## config.mk

```make
export PLATFORM = asap7
export DESIGN_NAME = regfile_wb_arbiter
export DESIGN_NICKNAME = d
export VERILOG_FILES = /design/src/rtl/regfile_wb_arbiter.sv
export SDC_FILE = /design/constraint.sdc
export NUM_CORES = 1
export LEC_CHECK = 0
export ABC_AREA = 0
export BUFFER_PORTS_ARGS = -buffer_cell BUFx2_ASAP7_75t_R
export CORE_AREA = 1 1 16 10.3
export CORNER = BC
export CTS_CLUSTER_DIAMETER = 40
export CTS_CLUSTER_SIZE = 40
export DETAILED_ROUTE_END_ITERATION = 6
export DIE_AREA = 0 0 17 11.3
export GPL_TIMING_DRIVEN = 0
export PLACE_DENSITY_LB_ADDON = 0.1
export SYNTH_ARGS = -nofsm -noshare
export SYNTH_HDL_FRONTEND = slang
export SYNTH_SLANG_ARGS = --single-unit
```

## constraint.sdc

```tcl
# times in ps, capacitances in fF
create_clock -name clk -period 340 [get_ports clk]
set_clock_uncertainty 20 [all_clocks]
set_input_delay 85 -clock clk [delete_from_list [all_inputs] [get_ports clk]]
set_output_delay 85 -clock clk [all_outputs]
set_load 1 [all_outputs]
```

## src/rtl/regfile_wb_arbiter.sv

```systemverilog
// Arbitrates the single register-file write port between an in-order ALU port (A, priority)
// and a buffered long-latency port (B) with a starvation guard on the B FIFO head.
module regfile_wb_arbiter #(
  parameter int unsigned XLEN     = 32,
  parameter int unsigned B_DEPTH  = 2,
  parameter int unsigned MAX_WAIT = 4
) (
  input  logic                     clk,
  input  logic                     reset,
  input  logic                     a_valid,
  input  logic [4:0]               a_rd,
  input  logic [XLEN-1:0]          a_data,
  output logic                     a_ready,
  input  logic                     b_valid,
  input  logic [4:0]               b_rd,
  input  logic [XLEN-1:0]          b_data,
  output logic                     b_ready,
  output logic [$clog2(B_DEPTH):0] b_count,
  output logic                     wenb,
  output logic [4:0]               rd,
  output logic [XLEN-1:0]          wdata
);

  localparam int unsigned PW = $clog2(B_DEPTH);
  localparam int unsigned CW = PW + 1;
  localparam int unsigned WW = $clog2(MAX_WAIT + 1);

  logic [4:0]      r_rd_mem   [B_DEPTH];
  logic [XLEN-1:0] r_data_mem [B_DEPTH];
  logic [PW-1:0]   r_wptr, r_rptr;
  logic [CW-1:0]   r_count, w_count_d;
  logic [WW-1:0]   r_wait, w_wait_d;

  logic            w_nonempty, w_full, w_force_b;
  logic            w_grant_a, w_grant_b, w_enq;
  logic [4:0]      w_sel_rd;
  logic [XLEN-1:0] w_sel_data;

  assign w_nonempty = (r_count != '0);
  assign w_full     = (r_count == CW'(B_DEPTH));
  assign w_force_b  = w_nonempty && (r_wait == WW'(MAX_WAIT));

  assign a_ready   = ~w_force_b;
  assign w_grant_a = a_valid & a_ready;
  assign w_grant_b = w_nonempty & ~w_grant_a;

  // b_ready depends only on registered occupancy, so a same-cycle dequeue never frees a slot.
  assign b_ready = ~w_full;
  assign w_enq   = b_valid & b_ready;
  assign b_count = r_count;

  assign w_sel_rd   = w_grant_a ? a_rd   : r_rd_mem[r_rptr];
  assign w_sel_data = w_grant_a ? a_data : r_data_mem[r_rptr];

  always_comb begin
    w_count_d = r_count;
    if (w_enq && !w_grant_b) begin
      w_count_d = r_count + CW'(1);
    end else if (!w_enq && w_grant_b) begin
      w_count_d = r_count - CW'(1);
    end
  end

  always_comb begin
    w_wait_d = r_wait;
    if (!w_nonempty || w_grant_b) begin
      w_wait_d = '0;
    end else if (w_grant_a && (r_wait != WW'(MAX_WAIT))) begin
      w_wait_d = r_wait + WW'(1);
    end
  end

  // Storage is not reset; the pointers and count alone define validity.
  always_ff @(posedge clk) begin
    if (w_enq) begin
      r_rd_mem[r_wptr]   <= b_rd;
      r_data_mem[r_wptr] <= b_data;
    end
  end

  always_ff @(posedge clk or posedge reset) begin
    if (reset) begin
      r_wptr  <= '0;
      r_rptr  <= '0;
      r_count <= '0;
      r_wait  <= '0;
    end else begin
      if (w_enq) begin
        r_wptr <= r_wptr + PW'(1);
      end
      if (w_grant_b) begin
        r_rptr <= r_rptr + PW'(1);
      end
      r_count <= w_count_d;
      r_wait  <= w_wait_d;
    end
  end

  always_ff @(posedge clk or posedge reset) begin
    if (reset) begin
      wenb  <= 1'b0;
      rd    <= '0;
      wdata <= '0;
    end else if (w_grant_a || w_grant_b) begin
      wenb  <= (w_sel_rd != 5'd0);
      rd    <= w_sel_rd;
      wdata <= w_sel_data;
    end else begin
      wenb <= 1'b0;
    end
  end

endmodule

```

# After elaboration in Yosys (flattened, before gate mapping)
# Memories as Yosys holds them, arrays and structs flattened.
# Cells that the tools add are included.
[totals] reg_bits=45 ram_bits=74 in_bits=78 out_inout_bits=42 elab_cells=45 mem_count=2
[op_classes] n_addsub=5 eq_ne=3 mux=9 bitwise_logic=6 reduce_logical=13
[mem_list] memory="r_data_mem" words=2 width=32 read_ports=1 rd_clocked_by_memory_dff=0 wr=1 line_no="29" source="logic [XLEN-1:0] r_data_mem [B_DEPTH];"
[mem_list] memory="r_rd_mem" words=2 width=5 read_ports=1 rd_clocked_by_memory_dff=0 wr=1 line_no="28" source="logic [4:0] r_rd_mem [B_DEPTH];"
[ops] op="$mux W32" count=1
[ops] op="$mux W3" count=2
[ops] op="$reduce_bool A2 Y1" count=3
[ops] op="$mux W5" count=1
[ops] op="$reduce_bool A5 Y1" count=1
[ops] op="$logic_and A1 B1 Y1" count=4
[ops] op="$mux W2" count=2
[ops] op="$add A3 B1 Y3 const B" count=1
[ops] op="$and A1 B1 Y1" count=3
[ops] op="$eq A3 B3 Y1 const B" count=1
[ops] op="$logic_not A1 Y1" count=3
[ops] op="$mux W1" count=3
[ops] op="$ne A3 B3 Y1 const B" count=1
[ops] op="$not A1 Y1" count=3
[ops] op="$add A1 B1 Y1 const B" count=2
[ops] op="$add A2 B1 Y2 const B" count=1
[ops] op="$eq A2 B2 Y1 const B" count=1
[ops] op="$logic_or A1 B1 Y1" count=2
[ops] op="$sub A2 B1 Y2 const B" count=1

# Longest topological paths before layout
# Gate-level depths: netlist of the first run.
[depth] word_depth=9 depth_mapped=7 depth_no_buf=5

# Worst setup path before layout of the first run
# No wires, ideal clock.
[synth_timing] kind="register to output" start="reg r_count[0], in the netlist b_count[0]" end="out a_ready" t_arrival_ps=130.7 required_time_ps=235.0 slack_ps=104.3 stages_incl_launch_ff=5 path_buffers=2 path_cell_list="DFFASRHQNx1 > BUFx4f > AND2x2 > OR4x2 > BUFx6f"
[synth_via] elab_chain_len=3
[synth_lines] item="start: declaration" line_no="31" source="logic [CW-1:0] r_count, w_count_d;"
[synth_lines] item="start signal: assignment" line_no="94" source="r_count <= w_count_d;"
[synth_lines] item="$reduce_bool A2 Y1" line_no="39" source="assign w_nonempty = (r_count != '0);"
[synth_lines] item="$logic_and A1 B1 Y1" line_no="41" source="assign w_force_b = w_nonempty && (r_wait == WW'(MAX_WAIT));"
[synth_lines] item="$not A1 Y1" line_no="43" source="assign a_ready = ~w_force_b;"
[synth_lines] item="end: declaration" line_no="13" source="output logic a_ready,"
# Every way passes these cells.

# Worst setup path after layout of the first run
# Same ends and word-level chain as after synthesis.

==> flow_summary.toml, run 1 <==
[placed_design]
dpl-instance-area_um2 = 92.0
io_buffer_count = 118
gp_congestion = 0.543
place_hpwl_mm = 1.26
post-place-cells = 808

[yosys]
synth-async-reset-ratio_pct = 37.8
yosys_warnings = 1
synth_top_area_share_pct = 27.1
yosys.cell_types.count = 26
synth_ff_type = "DFFHQNx1"
synth_xor_area_share_pct = 0.807
synth.yosys.seq_area_share_pct = 48.6
syn_area_um2 = 79.5
ys_top_cells_by_area = "DFFHQNx1 (27%), DFFASRHQNx1 (21%), AO21x1 (9.7%)"
synth_comb_area_leader = "compound AO/OA/AOI/OAI gates"
synth_compound_area_share_pct = 26.5
netlist_instances = 578
synthAdderAreaFrac_pct = 0
synth_top_cell_by_area = "DFFHQNx1"
synth.avg_cell_area_um2 = 0.138
synth_simple_gate_area_share_pct = 15.4
synth_seq_cells = 119

[pwr]
p_comb_share_pct = 39.2
max-vdd-ir-drop_mv = 7.93
clockPowerShare_pct = 22.1
p_total_mw = 3.05
p_switching_uw = 978
powerDensity_nw_per_um2 = 31000
sw_frac_of_total_pct = 32.1
p_leak_nw = 51.8
power_frac_seq_pct = 38.8
cellInternalPower_mw = 2.07

[floorplanning]
fp.dieH_um = 11.3
core_um2 = 137
pin_count = 120
initial_core_util_pct = 57.9
die_w_um = 17
fp-row-count = 34
die-area_um2 = 192

[run_status]
status = "finished, final reports clean"

[drt]
drt_iter0_drc = 175
vias = 5889
avgViaCountPerCell = 6.99
routed_wl_mm = 1.74
antenna_left = 0
wl_m4_um = 238
drc = 0
drt-m2-wl_um = 645
wl_per_cell_um = 2.06
dr.pass1.iters = 4
wl_m3_um = 781

[clocking]
cts_resized = 0
cts.path.max_buffers = 2
cts-buffers-inserted = 17
clk_pin_slew_ps = 11
ctsHoldBuffers = 0
numClockSinks = 119
cts.htree.levels = 4
cts-root-buf = "BUFx4"
clock_latency_ps = 61
cts_tree = "done"
postCtsSetupBuffers = 0

[worst_setup_path]
path_max_fanout = 10
crit_type = "reg2out"
cp.arrival_ps = 220
cp-end-kind = "primary output"
rrSetupSlack_ps = 90
worstReg2RegEnd = "rd[2]"
cp_data_required_time_ps = 235
critPathLaunch = "b_count[0]"
reg2reg_from = "b_count[0]"
worstSetupStartpointType = "flip-flop"
worst_r2r_path_depth = 7

[finish]
final_area_um2 = 98.2
final_layout_size_suffix_gt1_share_pct = 36.3
nNetsFinal = 839
area.growth.synth_to_final_pct = 23.5
diodes = 0
fin_cells = 842

[timing]
max_slew.worst_pin.slew_ps = 120
fin_crit_ps = 325
finalMaxSlewViolations = 0
setup-violations-final = 0
whs_ps = 17.2
hold_viol = 0
tns_ps = 0
fin_crit_sh_pct = 95.5
max_freq_mhz = 3080
relSlewSlack_pct = 62.4
rsz0062_at_grt = "no"

[hold_path]
min_to = "r_data_mem[0][27]"
hp-start = "b_data[27]"
holdPathStages = 2
hp-class = "in2reg"

[global_routing]
grt_pass1_wl_mm = 2.75
grt_pass1_vias = 5661
grt_max_degree = 46
grt_usage_pct = 11.3
grt-ovfl-total = 0

[run]
cap_violations = 0
[flip-flops by register name, summed over array words and instances, names as in the netlist, 2 cells and up]
name / cells
r_wait: 3
b_count: 2
r_rd_mem: 10
wdata: 32
r_data_mem: 64
rd: 5
[logic make-up after synthesis]
logic type	after synthesis
simple gates	139
compound gates	193
flops	119
buf+inv	122
other cells	1
xor+xnor	4
[area by class of cell]
type / instances / area (µm²)
Inverter: 79 / 3.46
Multi-Input combinational cell: 336 / 34.0
Tap cell: 68 / 1.98
Clock inverter: 7 / 0.598
Fill cell: 734 / 39.1
Clock buffer: 25 / 5.16
Buffer: 43 / 3.43
Sequential cell: 119 / 38.6
Tie cell: 45 / 1.97
Timing Repair Buffer: 120 / 9.04
[worst max-delay path by stage]
stage          slack [ps]           endpoint
6_report               15            a_ready
5_1_grt                 8            a_ready
4_1_cts                15            a_ready
3_5_place_dp           79  r_data_mem[0][21]
3_3_place_gp           79            a_ready
2_1_floorplan         104            a_ready
[cells in the final DEF (no fill, tap or decap), types with 2 or more instances in the layout]
cell type and n:
BUFx2 148, AO21x1 88, INVx1 79, NOR2x1 77, DFFHQNx1 74, AND2x2 45, DFFASRHQNx1 45, TIEHIx1 45
AOI21x1 35, OA211x2 33, AO221x1 32, BUFx10 17, BUFx3 12, AND3x1 6, BUFx12 6, NAND2x1 4
OR3x1 4, INVx3 3, BUFx4f 2, XNOR2x2 2, AOI221x1 2, XOR2x2 2, INVx5 2, INVx4 2
[per-layer routing]
metal  GRT usage [%]  part of all wire (%)  up-vias
M1                 -                     -     2253
M2              27.7                    37     3111
M3              20.4                    45      447
M4              4.45                    14       78
M5              3.47                   4.1        0
M6                 0                     0        0
M7                 0                     0        -
[cell usage after synthesis (2+ instances only)]
master,count
AO21x1,88
INVx1,79
NOR2x1,77
DFFHQNx1,74
AND2x2,45
DFFASRHQNx1,45
AOI21x1,35
OA211x2,33
AO221x1,32
BUFx2,29
BUFx3,12
AND3x1,6
NAND2x1,4
OR3x1,4
AOI221x1,2
XNOR2x2,2
XOR2x2,2
[power groups by stage]
stage | Sequential [mW] | Combinational, mW | Clock [mW]
after floorplan | 1.17 | 0.961 | 0
after global placement | 1.19 | 1.17 | 0
after detailed placement | 1.20 | 1.19 | 0
after CTS | 1.18 | 1.20 | 0.674
after global routing | 1.20 | 1.25 | 0.690
final | 1.18 | 1.19 | 0.672
[critical path, cell delays in order (launching register included)]
cell,delay [ps]
DFFASRHQNx1,41
BUFx4f,19
AND2x2,17
OR4x2,43
BUFx6f,22
BUFx2,16
[per-stage QoR]
stage	utilization (%)	setup WS, ps
finish	71.5	15.3
CTS	71.2	15.2
floorplan	-	104
global placement	67.0	78.8
global route	71.5	8.18
detailed placement	67.0	79.3
No activity file was read; power rests on OpenSTA's default activity.
==> run 2: changes to the inputs <==
--- a/config.mk
+++ b/config.mk
@@ -5,7 +5,6 @@
 export SDC_FILE = /design/constraint.sdc
 export NUM_CORES = 1
 export LEC_CHECK = 0
-export ABC_AREA = 0
 export BUFFER_PORTS_ARGS = -buffer_cell BUFx2_ASAP7_75t_R
 export CORE_AREA = 1 1 16 10.3
 export CORNER = BC
@@ -13,7 +12,6 @@
 export CTS_CLUSTER_SIZE = 40
 export DETAILED_ROUTE_END_ITERATION = 6
 export DIE_AREA = 0 0 17 11.3
-export GPL_TIMING_DRIVEN = 0
 export PLACE_DENSITY_LB_ADDON = 0.1
 export SYNTH_ARGS = -nofsm -noshare
 export SYNTH_HDL_FRONTEND = slang
==> run 2 against run 1 <==
Effect of this change:
- non-clock buffer count decreased by 29
- core utilization is 1.7 points lower
- critical path depth fell by 2
- maximum frequency grew 1.9%
- die area unchanged
- first-iteration DRC count down 9.7%
- critical path type unchanged
- clock power fell by 3.9%
- combinational power fell by 3%
- final cell count down 3.4%
- power fell by 2.1%
- global-route usage decreased by 0.81 points
- sequential power hardly changed
- largest power group is now registers
- highest routed layer unchanged
==> flow_summary.toml, run 2 (synthesized netlist as in run 1, its figures left out) <==
[worst_setup_path]
crit_type = "reg2out"
cp-end-kind = "primary output"
cp_data_required_time_ps = 235
cp.arrival_ps = 214
worstSetupStartpointType = "flip-flop"
rrSetupSlack_ps = 58
path_max_fanout = 10

[drt]
drc = 0
routed_wl_mm = 1.63
avgViaCountPerCell = 7.04
antenna_left = 0
dr.pass1.iters = 4
drt_iter0_drc = 158
wl_per_cell_um = 2.00
vias = 5726

[pwr]
max-vdd-ir-drop_mv = 7.48
p_leak_nw = 49.8
powerDensity_nw_per_um2 = 31100

[placed_design]
gp_congestion = 0.552
pre_cts_ws_ps = 68.8
place_hpwl_mm = 1.08
io_buffer_count = 119

[finish]
multi_input_area_um2 = 34.1
area.growth.synth_to_final_pct = 20.5
top_register = "r_data_mem"
mostFrequentLayoutCells = "BUFx2 (119), AO21x1 (88), INVx1 (79)"
diodes = 0
fillers = 696
top_regs = "r_data_mem: 64 flops, wdata: 32 flops, r_rd_mem: 10 flops"
seqCellArea_um2 = 38.6
final_layout_size_suffix_gt1_share_pct = 34.1
nNetsFinal = 810
final_common_cell = "BUFx2"
largest_reg_flops = 64

[clocking]
postCtsSetupBuffers = 0
cts-root-buf = "BUFx4"
cts.htree.levels = 4
cts_tree = "done"
cts-buffers-inserted = 17
clock_latency_ps = 62
clk_pin_slew_ps = 13
cts.path.max_buffers = 2
ctsHoldBuffers = 0
cts_resized = 0
numClockSinks = 119

[timing]
fin_ws_ps = 21.3
rsz0062_at_grt = "no"
setup-violations-final = 0
fin_crit_sh_pct = 93.7
whs_ps = 15.9
finalMaxSlewViolations = 0
tns_ps = 0
max_freq_mhz = 3140
fin_crit_ps = 319
hold_viol = 0
max_slew.worst_pin.slew_ps = 120
relSlewSlack_pct = 62.4

[floorplanning]
core_um2 = 137
initial_core_util_pct = 57.9
fp-row-count = 34
pin_count = 120
fp.dieH_um = 11.3
die_w_um = 17
die-area_um2 = 192

[run_status]
status = "finished, final reports clean"

[global_routing]
grt-ovfl-total = 0
grt_usage_pct = 10.5
grt_pass1_vias = 5367
grt_pass1_wl_mm = 2.55
grt_max_degree = 47

[hold_path]
hp-class = "in2reg"

[run]
cap_violations = 0
-- run 2: cell types whose count changed in the layout (fill, tap and decap cells not counted), sizes merged --
cell | before | now
BUF | 188 | 155
INV | 86 | 90
-- run 2: final timing paths --
check                      startpoint           endpoint  depth (start not counted)
setup / recovery           b_count[0]            a_ready                          3
hold / removal             b_data[28]  r_data_mem[1][28]                          2
setup reg to reg           b_count[0]          wdata[30]                          6
hold reg to reg              wdata[4]           wdata[4]                          1
max in group asynchronous       reset           wdata[2]                          3
min in group asynchronous       reset          wdata[15]                          3
-- run 2: layout make-up --
type	instances	share of cell area, %
Clock buffer	21	4.67
Tie cell	45	2.05
Tap cell	68	2.07
Inverter	79	3.61
Sequential cell	119	40.3
Multi-Input combinational cell	336	35.6
Clock inverter	11	1.06
Timing Repair Buffer	134	10.7
-- run 2: critical path, stage by stage, from the launching register on --
cell and delay [ps]:
DFFASRHQNx1 59, AND2x2 24, OR4x2 44, BUFx2 21
-- run 2: where the power goes --
part | total [mW] | leakage (nW) | switching (mW) | internal, mW
Combinational | 1.15 | 27.9 | 0.527 | 0.622
Sequential | 1.19 | 16.8 | 0.197 | 0.990
Clock | 0.646 | 5.08 | 0.255 | 0.391
-- run 2: layer usage --
metal	vias to the layer above	global-route usage, %	routed length [µm]
M1	2195	-	-
M2	3056	25.5	627
M3	397	18.9	717
M4	78	4.14	213
M5	0	3.63	66
M6	0	0	0
M7	-	0	0
-- run 2: per-stage QoR --
step | area, µm² | std cells | utilization (%) | total power [mW]
final | 95.8 | 813 | 69.8 | 2.98
after global routing | 95.8 | 813 | 69.8 | 3.07
after floorplan | 81.5 | 622 | - | 2.14
after global placement | 90.4 | 781 | 65.8 | 2.33
after detailed placement | 90.4 | 781 | 65.8 | 2.35
after CTS | 95.8 | 813 | 69.8 | 2.99
==> run 3: changes to the inputs <==
--- a/config.mk
+++ b/config.mk
@@ -6,12 +6,13 @@
 export NUM_CORES = 1
 export LEC_CHECK = 0
 export BUFFER_PORTS_ARGS = -buffer_cell BUFx2_ASAP7_75t_R
-export CORE_AREA = 1 1 16 10.3
+export CORE_AREA = 1 1 15.9 10.2
 export CORNER = BC
+export CTS_BUF_LIST = BUFx8_ASAP7_75t_R
 export CTS_CLUSTER_DIAMETER = 40
 export CTS_CLUSTER_SIZE = 40
 export DETAILED_ROUTE_END_ITERATION = 6
-export DIE_AREA = 0 0 17 11.3
+export DIE_AREA = 0 0 16.9 11.2
 export PLACE_DENSITY_LB_ADDON = 0.1
 export SYNTH_ARGS = -nofsm -noshare
 export SYNTH_HDL_FRONTEND = slang
==> run 3 against run 2 <==
Effect of this change:
- sequential share of layout area is 0.57 points higher
- via count shrank 0.75%
- critical path depth did not move
- worst hold slack better by 3.4 ps
- register-to-register slack barely moved
- maximum frequency decreased by 0.24%
- critical endpoint unchanged
==> flow_summary.toml, run 3 (synthesized netlist as in run 1, its figures left out) <==
[run_status]
status = "finished, final reports clean"

[finish]
mostFrequentLayoutCells = "BUFx2 (119), AO21x1 (88), INVx1 (82)"
top_register = "r_data_mem"
top_regs = "r_data_mem: 64 flops, wdata: 32 flops, r_rd_mem: 10 flops"
final_common_cell = "BUFx2"
largest_reg_flops = 64
nNetsFinal = 810
final_layout_size_suffix_gt1_share_pct = 33.7
final_area_um2 = 94.5
diodes = 0
area.growth.synth_to_final_pct = 18.8

[timing]
setup-violations-final = 0
whs_ps = 19.3
fin_crit_ps = 319
fin_crit_sh_pct = 94.0
tns_ps = 0
relSlewSlack_pct = 56.0
max_slew.worst_pin.slew_ps = 141
max_freq_mhz = 3130
hold_viol = 0
rsz0062_at_grt = "no"
finalMaxSlewViolations = 0

[worst_setup_path]
critPathLaunch = "b_count[0]"
cp_data_required_time_ps = 235
worstSetupStartpointType = "flip-flop"
path_max_fanout = 24
cp.arrival_ps = 214
crit_type = "reg2out"
reg2reg_from = "b_count[0]"
cp-end-kind = "primary output"

[drt]
drt_iter0_drc = 170
vias = 5683
antenna_left = 0
dr.pass1.iters = 4
avgViaCountPerCell = 7.01
wl_per_cell_um = 1.98
routed_wl_mm = 1.61
drc = 0

[floorplanning]
fp-row-count = 33
initial_core_util_pct = 60.1
fp.dieH_um = 11.2
pin_count = 120
die_w_um = 16.9
core_um2 = 132
die-area_um2 = 189

[placed_design]
place_hpwl_mm = 1.12
gp_congestion = 0.559
io_buffer_count = 119
dpl-instance-area_um2 = 90.3

[pwr]
sw_frac_of_total_pct = 33.2
p_leak_nw = 48.1
clockPowerShare_pct = 17.3
cellInternalPower_mw = 1.89
max-vdd-ir-drop_mv = 7.75
power_frac_seq_pct = 42.2
p_switching_uw = 936
p_comb_share_pct = 40.6
powerDensity_nw_per_um2 = 29800

[global_routing]
grt_max_degree = 46
grt_pass1_wl_mm = 2.57
grt_usage_pct = 10.8
grt-ovfl-total = 0
grt_pass1_vias = 5468

[clocking]
cts-buffers-inserted = 17
cts-root-buf = "BUFx8"
cts.htree.levels = 4
cts.path.max_buffers = 2
ctsHoldBuffers = 0
numClockSinks = 119
postCtsSetupBuffers = 0
clk_pin_slew_ps = 11
cts_tree = "done"
clock_latency_ps = 47
cts_resized = 0

[hold_path]
hp-class = "reg2reg"
hp-start = "wdata[17]"

[run]
cap_violations = 0
run 3: cell type report:
cell class / instances / area, µm²
clock buffers: 20 / 3.50
clock inverters: 12 / 0.729
fillers: 692 / 37.8
inverters: 79 / 3.46
multi-input cells: 336 / 34.1
flip-flops and latches: 119 / 38.6
well taps: 66 / 1.92
tie cells: 45 / 1.97
repair buffers: 134 / 10.2
run 3: power by group through the flow:
stage,logic [mW],clock network [mW],registers [mW]
finish,1.15,0.487,1.19
global placement,1.13,0,1.20
floorplan,0.961,0,1.17
CTS,1.15,0.488,1.19
detailed placement,1.14,0,1.20
global route,1.20,0.507,1.21
run 3: per-layer routing:
metal / GRT usage (%) / wire length, µm / up-vias
M1: - / - / 2195
M2: 25.7 / 596 / 2954
M3: 19.6 / 725 / 453
M4: 4.39 / 220 / 81
M5: 3.31 / 63 / 0
M6: 0 / 0 / 0
M7: 0 / 0 / -
run 3: per-stage QoR:
step / cells / utilization [%] / total power, mW / setup slack [ps]
final: 811 / 71.4 / 2.82 / 20.5
after global routing: 811 / 71.4 / 2.91 / 15.3
after CTS: 811 / 71.4 / 2.83 / 21.0
after detailed placement: 779 / 68.2 / 2.35 / 63.6
after global placement: 779 / 68.2 / 2.32 / 65.9
after floorplan: 622 / - / 2.14 / 104
run 3: final timing paths:
kind,endpoint,slack (ps),cells after the start
worst max-delay path,a_ready,21,3
worst min-delay path,wdata[17],19,1
worst max register to register,b_count[1],58,6
worst min register to register,wdata[17],19,1
max in group asynchronous,wdata[28],214,3
min in group asynchronous,wdata[15],40,3
run 3: critical path, cell delays in order (launching register included):
cell and delay (ps):
DFFASRHQNx1 59, AND2x2 24, OR4x2 55, BUFx2 27
